$ cat src/rtl/mips_muldiv_unit_if.sv
// rtl/mips_muldiv_unit_if.sv - execute-stage bus between core control and the mul/div unit
interface mips_muldiv_unit_if #(
   parameter int WIDTH = 32
);
   logic             start;
   logic [1:0]       op;
   logic [WIDTH-1:0] a;
   logic [WIDTH-1:0] b;
   logic             we_hi;
   logic             we_lo;
   logic [WIDTH-1:0] wdata;
   logic             busy;
   logic             done;
   logic [WIDTH-1:0] hi;
   logic [WIDTH-1:0] lo;

   modport master (
      output start, op, a, b, we_hi, we_lo, wdata,
      input  busy, done, hi, lo
   );

   modport slave (
      input  start, op, a, b, we_hi, we_lo, wdata,
      output busy, done, hi, lo
   );
endinterface

$ cat src/rtl/mips_muldiv_unit.sv
// rtl/mips_muldiv_unit.sv - iterative MULT/MULTU/DIV/DIVU unit owning HI/LO
// Signed ops run on magnitudes; the sign is restored on the final step.
module mips_muldiv_unit #(
   parameter int WIDTH = 32,
   parameter int STEPS = 32
) (
   input  logic                clock,
   input  logic                reset,
   mips_muldiv_unit_if.slave   bus
);
   localparam int CW = $clog2(STEPS);
   localparam logic [CW-1:0] LAST = CW'(STEPS - 1);

   typedef enum logic [1:0] {S_IDLE, S_RUN, S_DONE} state_t;

   state_t             state_q, state_d;
   logic [CW-1:0]      cnt_q, cnt_d;
   logic               is_div_q, is_div_d;
   logic               neg_q_q, neg_q_d;
   logic               neg_r_q, neg_r_d;
   logic               div0_q, div0_d;
   logic [WIDTH-1:0]   opb_q, opb_d;
   logic [2*WIDTH-1:0] acc_q, acc_d;
   logic [WIDTH-1:0]   rem_q, rem_d;
   logic [WIDTH-1:0]   hi_q, hi_d;
   logic [WIDTH-1:0]   lo_q, lo_d;

   logic               accept;
   logic               a_neg, b_neg;
   logic [WIDTH-1:0]   a_abs, b_abs;
   logic [WIDTH:0]     msum;
   logic [2*WIDTH-1:0] acc_mul, prod_fix;
   logic [WIDTH:0]     shifted, diff;
   logic               qbit;
   logic [WIDTH-1:0]   rem_div, quo, quo_fix, rem_fix;

   always_comb begin
      state_d  = state_q;
      cnt_d    = cnt_q;
      is_div_d = is_div_q;
      neg_q_d  = neg_q_q;
      neg_r_d  = neg_r_q;
      div0_d   = div0_q;
      opb_d    = opb_q;
      acc_d    = acc_q;
      rem_d    = rem_q;
      hi_d     = hi_q;
      lo_d     = lo_q;

      accept = bus.start && (state_q != S_RUN);
      a_neg  = ~bus.op[0] & bus.a[WIDTH-1];
      b_neg  = ~bus.op[0] & bus.b[WIDTH-1];
      a_abs  = a_neg ? -bus.a : bus.a;
      b_abs  = b_neg ? -bus.b : bus.b;

      // Shift-add: multiplier sits in the low half and is consumed LSB first
      msum    = {1'b0, acc_q[2*WIDTH-1:WIDTH]} + (acc_q[0] ? {1'b0, opb_q} : '0);
      acc_mul = {msum, acc_q[WIDTH-1:1]};

      // Restoring divide: dividend bits leave the low half MSB first, quotient bits enter
      shifted = {rem_q, acc_q[WIDTH-1]};
      diff    = shifted - {1'b0, opb_q};
      qbit    = ~diff[WIDTH];
      rem_div = qbit ? diff[WIDTH-1:0] : shifted[WIDTH-1:0];
      quo     = {acc_q[WIDTH-2:0], qbit};

      prod_fix = neg_q_q ? -acc_mul : acc_mul;
      quo_fix  = div0_q ? '1 : (neg_q_q ? -quo : quo);
      rem_fix  = neg_r_q ? -rem_div : rem_div;

      case (state_q)
         S_RUN: begin
            cnt_d = cnt_q + 1'b1;
            acc_d = is_div_q ? {{WIDTH{1'b0}}, quo} : acc_mul;
            rem_d = rem_div;
            if (cnt_q == LAST) begin
               state_d = S_DONE;
               cnt_d   = '0;
               if (is_div_q) begin
                  hi_d = rem_fix;
                  lo_d = quo_fix;
               end else begin
                  {hi_d, lo_d} = prod_fix;
               end
            end
         end
         default: begin
            state_d = S_IDLE;
            if (accept) begin
               state_d  = S_RUN;
               cnt_d    = '0;
               rem_d    = '0;
               is_div_d = bus.op[1];
               neg_q_d  = a_neg ^ b_neg;
               neg_r_d  = a_neg;
               div0_d   = (bus.b == '0);
               opb_d    = bus.op[1] ? b_abs : a_abs;
               acc_d    = {{WIDTH{1'b0}}, bus.op[1] ? a_abs : b_abs};
            end else begin
               if (bus.we_hi) hi_d = bus.wdata;
               if (bus.we_lo) lo_d = bus.wdata;
            end
         end
      endcase
   end

   always_ff @(posedge clock) begin
      if (reset) begin
         state_q  <= S_IDLE;
         cnt_q    <= '0;
         is_div_q <= 1'b0;
         neg_q_q  <= 1'b0;
         neg_r_q  <= 1'b0;
         div0_q   <= 1'b0;
         opb_q    <= '0;
         acc_q    <= '0;
         rem_q    <= '0;
         hi_q     <= '0;
         lo_q     <= '0;
      end else begin
         state_q  <= state_d;
         cnt_q    <= cnt_d;
         is_div_q <= is_div_d;
         neg_q_q  <= neg_q_d;
         neg_r_q  <= neg_r_d;
         div0_q   <= div0_d;
         opb_q    <= opb_d;
         acc_q    <= acc_d;
         rem_q    <= rem_d;
         hi_q     <= hi_d;
         lo_q     <= lo_d;
      end
   end

   assign bus.busy = (state_q == S_RUN);
   assign bus.done = (state_q == S_DONE);
   assign bus.hi   = hi_q;
   assign bus.lo   = lo_q;
endmodule

$ cat src/flat_wrapper.sv
// flat-port wrapper written by rule: the top's interface ports become plain ports
module mips_muldiv_unit_flat 
#(
   parameter int WIDTH = 32,
   parameter int STEPS = 32
)
  (clock, reset, bus_start, bus_op, bus_a, bus_b, bus_we_hi, bus_we_lo, bus_wdata, bus_busy, bus_done, bus_hi, bus_lo);
  mips_muldiv_unit_if #(.WIDTH(WIDTH)) bus_i ();
  input  logic clock;
  input  logic reset;
  input wire logic [$bits(bus_i.start)-1:0] bus_start;
  input wire logic [$bits(bus_i.op)-1:0] bus_op;
  input wire logic [$bits(bus_i.a)-1:0] bus_a;
  input wire logic [$bits(bus_i.b)-1:0] bus_b;
  input wire logic [$bits(bus_i.we_hi)-1:0] bus_we_hi;
  input wire logic [$bits(bus_i.we_lo)-1:0] bus_we_lo;
  input wire logic [$bits(bus_i.wdata)-1:0] bus_wdata;
  output wire logic [$bits(bus_i.busy)-1:0] bus_busy;
  output wire logic [$bits(bus_i.done)-1:0] bus_done;
  output wire logic [$bits(bus_i.hi)-1:0] bus_hi;
  output wire logic [$bits(bus_i.lo)-1:0] bus_lo;
  assign bus_i.start = bus_start;
  assign bus_i.op = bus_op;
  assign bus_i.a = bus_a;
  assign bus_i.b = bus_b;
  assign bus_i.we_hi = bus_we_hi;
  assign bus_i.we_lo = bus_we_lo;
  assign bus_i.wdata = bus_wdata;
  assign bus_busy = bus_i.busy;
  assign bus_done = bus_i.done;
  assign bus_hi = bus_i.hi;
  assign bus_lo = bus_i.lo;
  mips_muldiv_unit #(.WIDTH(WIDTH), .STEPS(STEPS)) u_core (.clock(clock), .reset(reset), .bus(bus_i));
endmodule
$ cat config.mk
export PLATFORM = asap7
export DESIGN_NAME = mips_muldiv_unit_flat
export DESIGN_NICKNAME = d
export VERILOG_FILES = /design/src/rtl/mips_muldiv_unit_if.sv /design/src/rtl/mips_muldiv_unit.sv /design/src/flat_wrapper.sv
export SDC_FILE = /design/constraint.sdc
export NUM_CORES = 1
export LEC_CHECK = 0
export BUFFER_PORTS_ARGS = -buffer_cell BUFx2_ASAP7_75t_R
export CAP_MARGIN = 30
export CORE_MARGIN = 2
export CORE_UTILIZATION = 60
export CORNER = WC
export CTS_BUF_LIST = BUFx4_ASAP7_75t_R
export CTS_CLUSTER_SIZE = 10
export DETAILED_ROUTE_END_ITERATION = 7
export PLACE_DENSITY_LB_ADDON = 0.25
export SLEW_MARGIN = 20
export SYNTH_ARGS = -nofsm -noshare
export SYNTH_HDL_FRONTEND = slang
export SYNTH_SLANG_ARGS = --single-unit
$ cat constraint.sdc
# times in ps, capacitances in fF
create_clock -name clock -period 1580 [get_ports clock]
set_input_delay 158 -clock clock [delete_from_list [all_inputs] [get_ports clock]]
set_output_delay 158 -clock clock [all_outputs]
set_load 0.5 [all_outputs]
==> run metrics, run 1 <==
total power density per cell area 2520 nW/um^2; distinct cell type count after synthesis 43; end of the worst register-to-register path u_core.bus.hi[23]$_SDFFE_PP0P_; Hold Path Depth 4; syn_area_per_cell 0.116 sq um; Post-DP HPWL 7330 um; proportion of synthesized chip area in sequential cells 0.180; Placeable Area 542 sq um; count of buffers from port buffering 168; clock buffer count from CTS 40; number of global-route vias before repair 22680; Synth warnings 1; DR vias/cell 9.02; placement row count 86; cell count after synthesis 2820; maximum number of pins on one net before global-route repair 95; First-pass DRT Iterations 5; cell area after synthesis 328 sq um; fraction of layout instances using a drive strength above 1 0.449; die extent in y 27.4 um; highest achievable clock rate 828 MHz; Top FF cell, synth DFFHQNx1; capture point of the critical path u_core.bus.hi[23]$_SDFFE_PP0P_; highest-delay cell along the critical path DFFHQNx1; routed wirelength normalized by instance count 3.11 um; post-CTS repair timing setup buffer count 0; area of combinational cells with multiple inputs 241 sq um; Slew headroom 0.218; worst min-delay path category in2reg; maximum cell stage delay along the critical path 144 ps; post-cts sizing count 0; Critical Path Most Common Cell OA211x2; Filler Cell Count 2911; TritonCTS sink count 203; synth-to-layout area growth 2.74%; required time reported for the critical path endpoint 1717 ps; slew of the pin with the lowest slew margin 250 ps; # DRC 0; post-route minimum period 1208 ps; final cycle utilization of the critical path 0.765; Top Ports 169; worst reg-to-reg path cell count 17; startpoint of the worst register-to-register path u_core.acc_q[31]$_SDFFE_PP0P_; count of routing violations after the opening detailed-route iteration 731; count of max-cap constraint violations 0; Root Buffer Master BUFx4; routed via count 27140; clock transition at the registers of the reported paths 26 ps; wire length of the first global-routing pass 13500 um; Data arrival, critical path 1345 ps; Async SR Flop Fraction 0; static leakage power 4450 nW; GR Util All Layers 0.141; # setup viols final 0; number of diodes 0; footprint of the flip-flops and latches 59.3 sq um; count of pins over their slew limit 0; flip-flop and latch count after synthesis 203; Critical Path Source Type flop; H-tree depth reported by CTS 2; Critical Path End Type flop; Total Negative Setup Slacks 0 ps; FF-to-FF setup slack 372 ps; post-detailed-routing wire length 9350 um; final antenna-violating net count 0; startpoint of the most critical setup path u_core.acc_q[31]$_SDFFE_PP0P_; global placement routability congestion 0.649; NumNets Final 2916; worst vdd ir 2.19 mV; Clock Path Buffers 3; sequence of cells on the critical path AND2x2, FAx1, MAJx2, OA21x2, OA211x2, OA211x2, OR2x2, AOI21x1, BUFx4f, XNOR2x2, NAND2x1, AND4x1, AND5x1, AO21x1, XNOR2x2, AO21x1, OA211x2; Die Footprint 750 sq um; Worst Hold Margin 73.1 ps; Initial Util 0.606; kind of critical path reg2reg; hold buffer count at cts 0; post-route clock skew 11.8 ps; remaining global-route overflow 0; Final Hold Fails 0; run status finished clean; maximum fanout along the worst path 33; RSZ-0062 raised after global routing no; CTS tree done; die boundary width 27.4 um; area post-placement 330 sq um; clock latency on the worst-skew pair 150 ps; synthesized netlist net count 2925; Final Cell Area 337 sq um
## metrics by stage
step                      std cells   util  total power, mW  worst slack (ps)
after detailed placement       2935  0.609            0.743               323
after floorplan                2820      -            0.669               318
after global placement         2933  0.608            0.736               341
final                          3009  0.623            0.851               372
after global routing           3009  0.623            0.872               344
after CTS                      3003  0.621            0.837               321
## report_power, final
| group | leakage (nW) | internal, mW | total, mW | switching [mW] |
|---|---|---|---|---|
| Combinational | 3810 | 0.287 | 0.593 | 0.302 |
| Sequential | 547 | 0.138 | 0.159 | 0.0201 |
| Clock | 101 | 0.0501 | 0.0992 | 0.0490 |
| Total | 4450 | 0.475 | 0.851 | 0.371 |
## area by class of cell
| type | instances | area share |
|---|---|---|
| clock inverters | 13 | 0.00238 |
| multi-input cells | 2158 | 0.716 |
| flip-flops and latches | 203 | 0.176 |
| well taps | 172 | 0.0149 |
| inverters | 201 | 0.0263 |
| repair buffers | 207 | 0.0484 |
| clock buffers | 55 | 0.0166 |
## registers in the layout (all words and copies together) (netlist names), 2 cells and up
| name | cells |
|---|---|
| u_core.bus.hi | 32 |
| u_core.acc_q | 64 |
| u_core.state_q | 2 |
| u_core.cnt_q | 5 |
| u_core.bus.lo | 32 |
| u_core.rem_q | 32 |
| u_core.opb_q | 32 |
## how the worst min path moves through the flow
stage	from	to	slack, ps
after detailed placement	u_core.bus.hi[0]$_SDFFE_PP0P_	u_core.bus.hi[0]$_SDFFE_PP0P_	87
final	bus_wdata[27]	u_core.bus.lo[27]$_SDFFE_PP0P_	73
after global routing	bus_wdata[31]	u_core.bus.lo[31]$_SDFFE_PP0P_	65
after CTS	bus_wdata[27]	u_core.bus.lo[27]$_SDFFE_PP0P_	71
after floorplan	u_core.bus.hi[24]$_SDFFE_PP0P_	u_core.bus.hi[24]$_SDFFE_PP0P_	82
after global placement	u_core.bus.hi[0]$_SDFFE_PP0P_	u_core.bus.hi[0]$_SDFFE_PP0P_	86
## routing by layer
| layer | track usage | up-vias | wire length [um] | part of all wire |
|---|---|---|---|---|
| M3 | 0.264 | 2331 | 4240 | 0.45 |
| M6 | 0.000486 | 0 | 6 | 0.00064 |
| M1 | - | 9851 | - | - |
| M7 | 0 | - | 0 | 0 |
| M4 | 0.0551 | 212 | 1440 | 0.15 |
| M5 | 0.0332 | 6 | 308 | 0.033 |
| M2 | 0.335 | 14740 | 3350 | 0.36 |
## cell usage after synthesis, types with 5 or more instances
| library cell | number | share of area |
|---|---|---|
| NAND3x1 | 14 | 0.0068 |
| OAI22x1 | 48 | 0.021 |
| AOI211x1 | 35 | 0.019 |
| AO211x2 | 14 | 0.0099 |
| AOI21x1 | 54 | 0.019 |
| AND2x2 | 230 | 0.061 |
| OR5x1 | 7 | 0.0025 |
| NAND2x1 | 172 | 0.046 |
| OA21x2 | 171 | 0.053 |
| OR4x1 | 28 | 0.0087 |
| XOR2x2 | 70 | 0.034 |
| AOI22x1 | 6 | 0.0027 |
| INVx1 | 201 | 0.027 |
| DFFHQNx1 | 203 | 0.18 |
| AO21x1 | 246 | 0.066 |
| OA211x2 | 147 | 0.052 |
| AND4x1 | 37 | 0.012 |
| NOR3x1 | 11 | 0.0054 |
| AO22x1 | 12 | 0.0048 |
| BUFx2 | 249 | 0.055 |
| BUFx3 | 7 | 0.0019 |
| AND3x1 | 101 | 0.027 |
| OA222x2 | 5 | 0.0027 |
| MAJx2 | 27 | 0.011 |
| OA22x2 | 8 | 0.0036 |
| OA31x2 | 5 | 0.0033 |
| AO221x1 | 61 | 0.027 |
| AO32x1 | 39 | 0.014 |
| OR2x2 | 79 | 0.021 |
| OAI21x1 | 33 | 0.012 |
| NOR2x1 | 142 | 0.038 |
| AND5x1 | 15 | 0.0053 |
| XNOR2x2 | 224 | 0.11 |
| OR3x1 | 98 | 0.026 |
## cell usage in the layout (no fill, tap or decap), types with 48 or more instances in the layout
cell      Yosys  layout
AND2x2      230     230
AND3x1      101     101
AO21x1      246     244
AO221x1      61      61
AOI21x1      54      54
BUFx2       249     190
BUFx4         0      56
DFFHQNx1    203     198
INVx1       201     198
NAND2x1     172     172
NOR2x1      142     142
OA211x2     147     147
OA21x2      171     171
OAI22x1      48      48
OR2x2        79      79
OR3x1        98      98
XNOR2x2     224     224
XOR2x2       70      70
## cell families (layout without fill, tap and decap cells)
kind of cell	after synthesis	in the layout	synth area share
AOI/OAI and AO/OA	894	894	0.316
buffers and inverters	459	476	0.0847
xor gates and xnor gates	298	298	0.146
adders and majority gates	29	29	0.0120
and+or+nand+nor	937	937	0.261
DFF	203	203	0.180
## worst max-delay path, delay by kind of cell, from the launching register on
kind            cells  cell delay [ps]
simple gates        5              371
compound gates      7              343
xor+xnor            2              179
flops               1              144
fa+ha+maj           2               94
buf+inv             1               58
Note: power is estimated with default switching activity, not from simulation.
==> run 2, diff against run 1 <==
- clock period: 1580 -> 1245 ps (I/O delays scaled with it)
==> run metrics, run 2 (synthesis gave the netlist of run 1 again) <==
routed wirelength normalized by instance count 3.20 um; worst vdd ir 3.23 mV; share of the core filled with cells in the final layout 0.624; Final Hold Fails 0; First-pass DRT Iterations 4; clock latency on the worst-skew pair 150 ps; count of pins over their slew limit 0; post-cts sizing count 0; H-tree depth reported by CTS 2; GR Util All Layers 0.146; final cycle utilization of the critical path 0.928; maximum cell stage delay along the critical path 165 ps; highest-delay cell along the critical path DFFHQNx3; clock buffer count from CTS 39; synth-to-layout area growth 2.91%; most common cell after layout, fill and taps aside AO21x1; RSZ-0062 raised after global routing no; highest achievable clock rate 866 MHz; most crowded layer after global routing M2; kind of critical path reg2reg; post-route minimum period 1155 ps; # DRC 0; Clock Path Buffers 3; TritonCTS sink count 203; number of diodes 0; count of max-cap constraint violations 0; Data arrival, critical path 1292 ps; area of combinational cells with multiple inputs 241 sq um; Placeable Area 542 sq um; Die Footprint 750 sq um; M3 layer usage reported by global route 0.272; fraction of layout instances using a drive strength above 1 0.452; Root Buffer Master BUFx4; final antenna-violating net count 0; Post-DP HPWL 7620 um; global placement routability congestion 0.641; footprint of the flip-flops and latches 59.3 sq um; buffers and inverters on the worst path 1; hold buffer count at cts 0; placement row count 86; GR Layer Usage M2 0.345; required time reported for the critical path endpoint 1381 ps; GR M4 Demand/Resource 0.0602; Total Negative Setup Slacks 0 ps; count of buffers from port buffering 168; wire length of the first global-routing pass 13800 um; Filler Cell Count 2869; total power density per cell area 3220 nW/um^2; DR vias/cell 9.08; die boundary width 27.4 um; maximum number of pins on one net before global-route repair 78; NumNets Final 2931; maximum fanout along the worst path 56; number of cells in the design after placement 2953; slew of the pin with the lowest slew margin 262 ps; Slew headroom 0.182; Top Ports 169; FF-to-FF setup slack 90 ps; Critical Path End Type flop; die extent in y 27.4 um; CTS tree done; post-detailed-routing wire length 9680 um; sequence of cells on the critical path BUFx5, NOR2x1, XNOR2x2, NAND3x1, AO221x1, OA211x2, XOR2x2, AND4x1, AND4x1, AND3x1, OR2x2, NAND2x1, XNOR2x2, AO221x1, AO21x1, OA211x2; post-route clock skew 14.7 ps; run status finished clean; commonest cells after routing, fill and taps aside 244 x AO21x1, 230 x AND2x2, 224 x XNOR2x2, 209 x BUFx2; Critical Path Source Type flop; remaining global-route overflow 0; Initial Util 0.606; CP delay by family, top simple AND/OR/NAND/NOR gates; routed via count 27473; count of routing violations after the opening detailed-route iteration 628; number of cells in the finished layout apart from fillers 3026; number of global-route vias before repair 22922; worst min-delay path category in2reg; clock transition at the registers of the reported paths 27 ps; static leakage power 4450 nW; Worst Hold Margin 43.5 ps; post-CTS repair timing setup buffer count 0; Reg with most FFs u_core.acc_q; # setup viols final 0; number of flip-flops under the largest register name 64
run 2: final cells by class:
type,instances,area share
timing repair buffer,223,0.0501
clock inverter,15,0.00259
inverter,201,0.0263
sequential,203,0.176
clock buffer,54,0.0163
tap,172,0.0148
multi-input combinational,2158,0.714
run 2: worst paths after layout:
path                                       start                        endpoint  cells after the start
hold / removal                      bus_wdata[9]   u_core.bus.lo[9]$_SDFFE_PP0P_                      4
setup reg to reg    u_core.acc_q[0]$_SDFFE_PP0P_  u_core.bus.hi[23]$_SDFFE_PP0P_                     16
hold reg to reg   u_core.bus.hi[24]$_SDFFE_PP0P_  u_core.bus.hi[24]$_SDFFE_PP0P_                      1
setup / recovery    u_core.acc_q[0]$_SDFFE_PP0P_  u_core.bus.hi[23]$_SDFFE_PP0P_                     16
run 2: routing by layer:
layer / vias to the layer above / wire length, um
M1: 9885 / -
M2: 14686 / 3370
M3: 2618 / 4280
M4: 274 / 1670
M5: 8 / 348
M6: 2 / 4
M7: - / 0
run 2: where the power goes:
| part | leakage [nW] | total (mW) | switching, mW | internal, mW |
|---|---|---|---|---|
| registers | 547 | 0.199 | 0.0238 | 0.175 |
| logic | 3810 | 0.763 | 0.395 | 0.364 |
| clock network | 99.7 | 0.126 | 0.0637 | 0.0625 |
run 2: through the flow:
step	total power, mW	setup slack (ps)	instance area, sq um
3_5_place_dp	0.950	125	331
4_1_cts	1.07	115	337
2_1_floorplan	0.848	11.5	328
6_report	1.09	89.7	338
5_1_grt	1.11	80.4	338
3_3_place_gp	0.943	137	331
run 2: worst register-to-register path: stages (launching register included):
cell,delay [ps]
DFFHQNx3,165
BUFx5,126
NOR2x1,95
XNOR2x2,60
NAND3x1,17
AO221x1,70
OA211x2,78
XOR2x2,74
AND4x1,77
AND4x1,85
AND3x1,67
OR2x2,44
NAND2x1,17
XNOR2x2,40
AO221x1,44
AO21x1,35
OA211x2,52
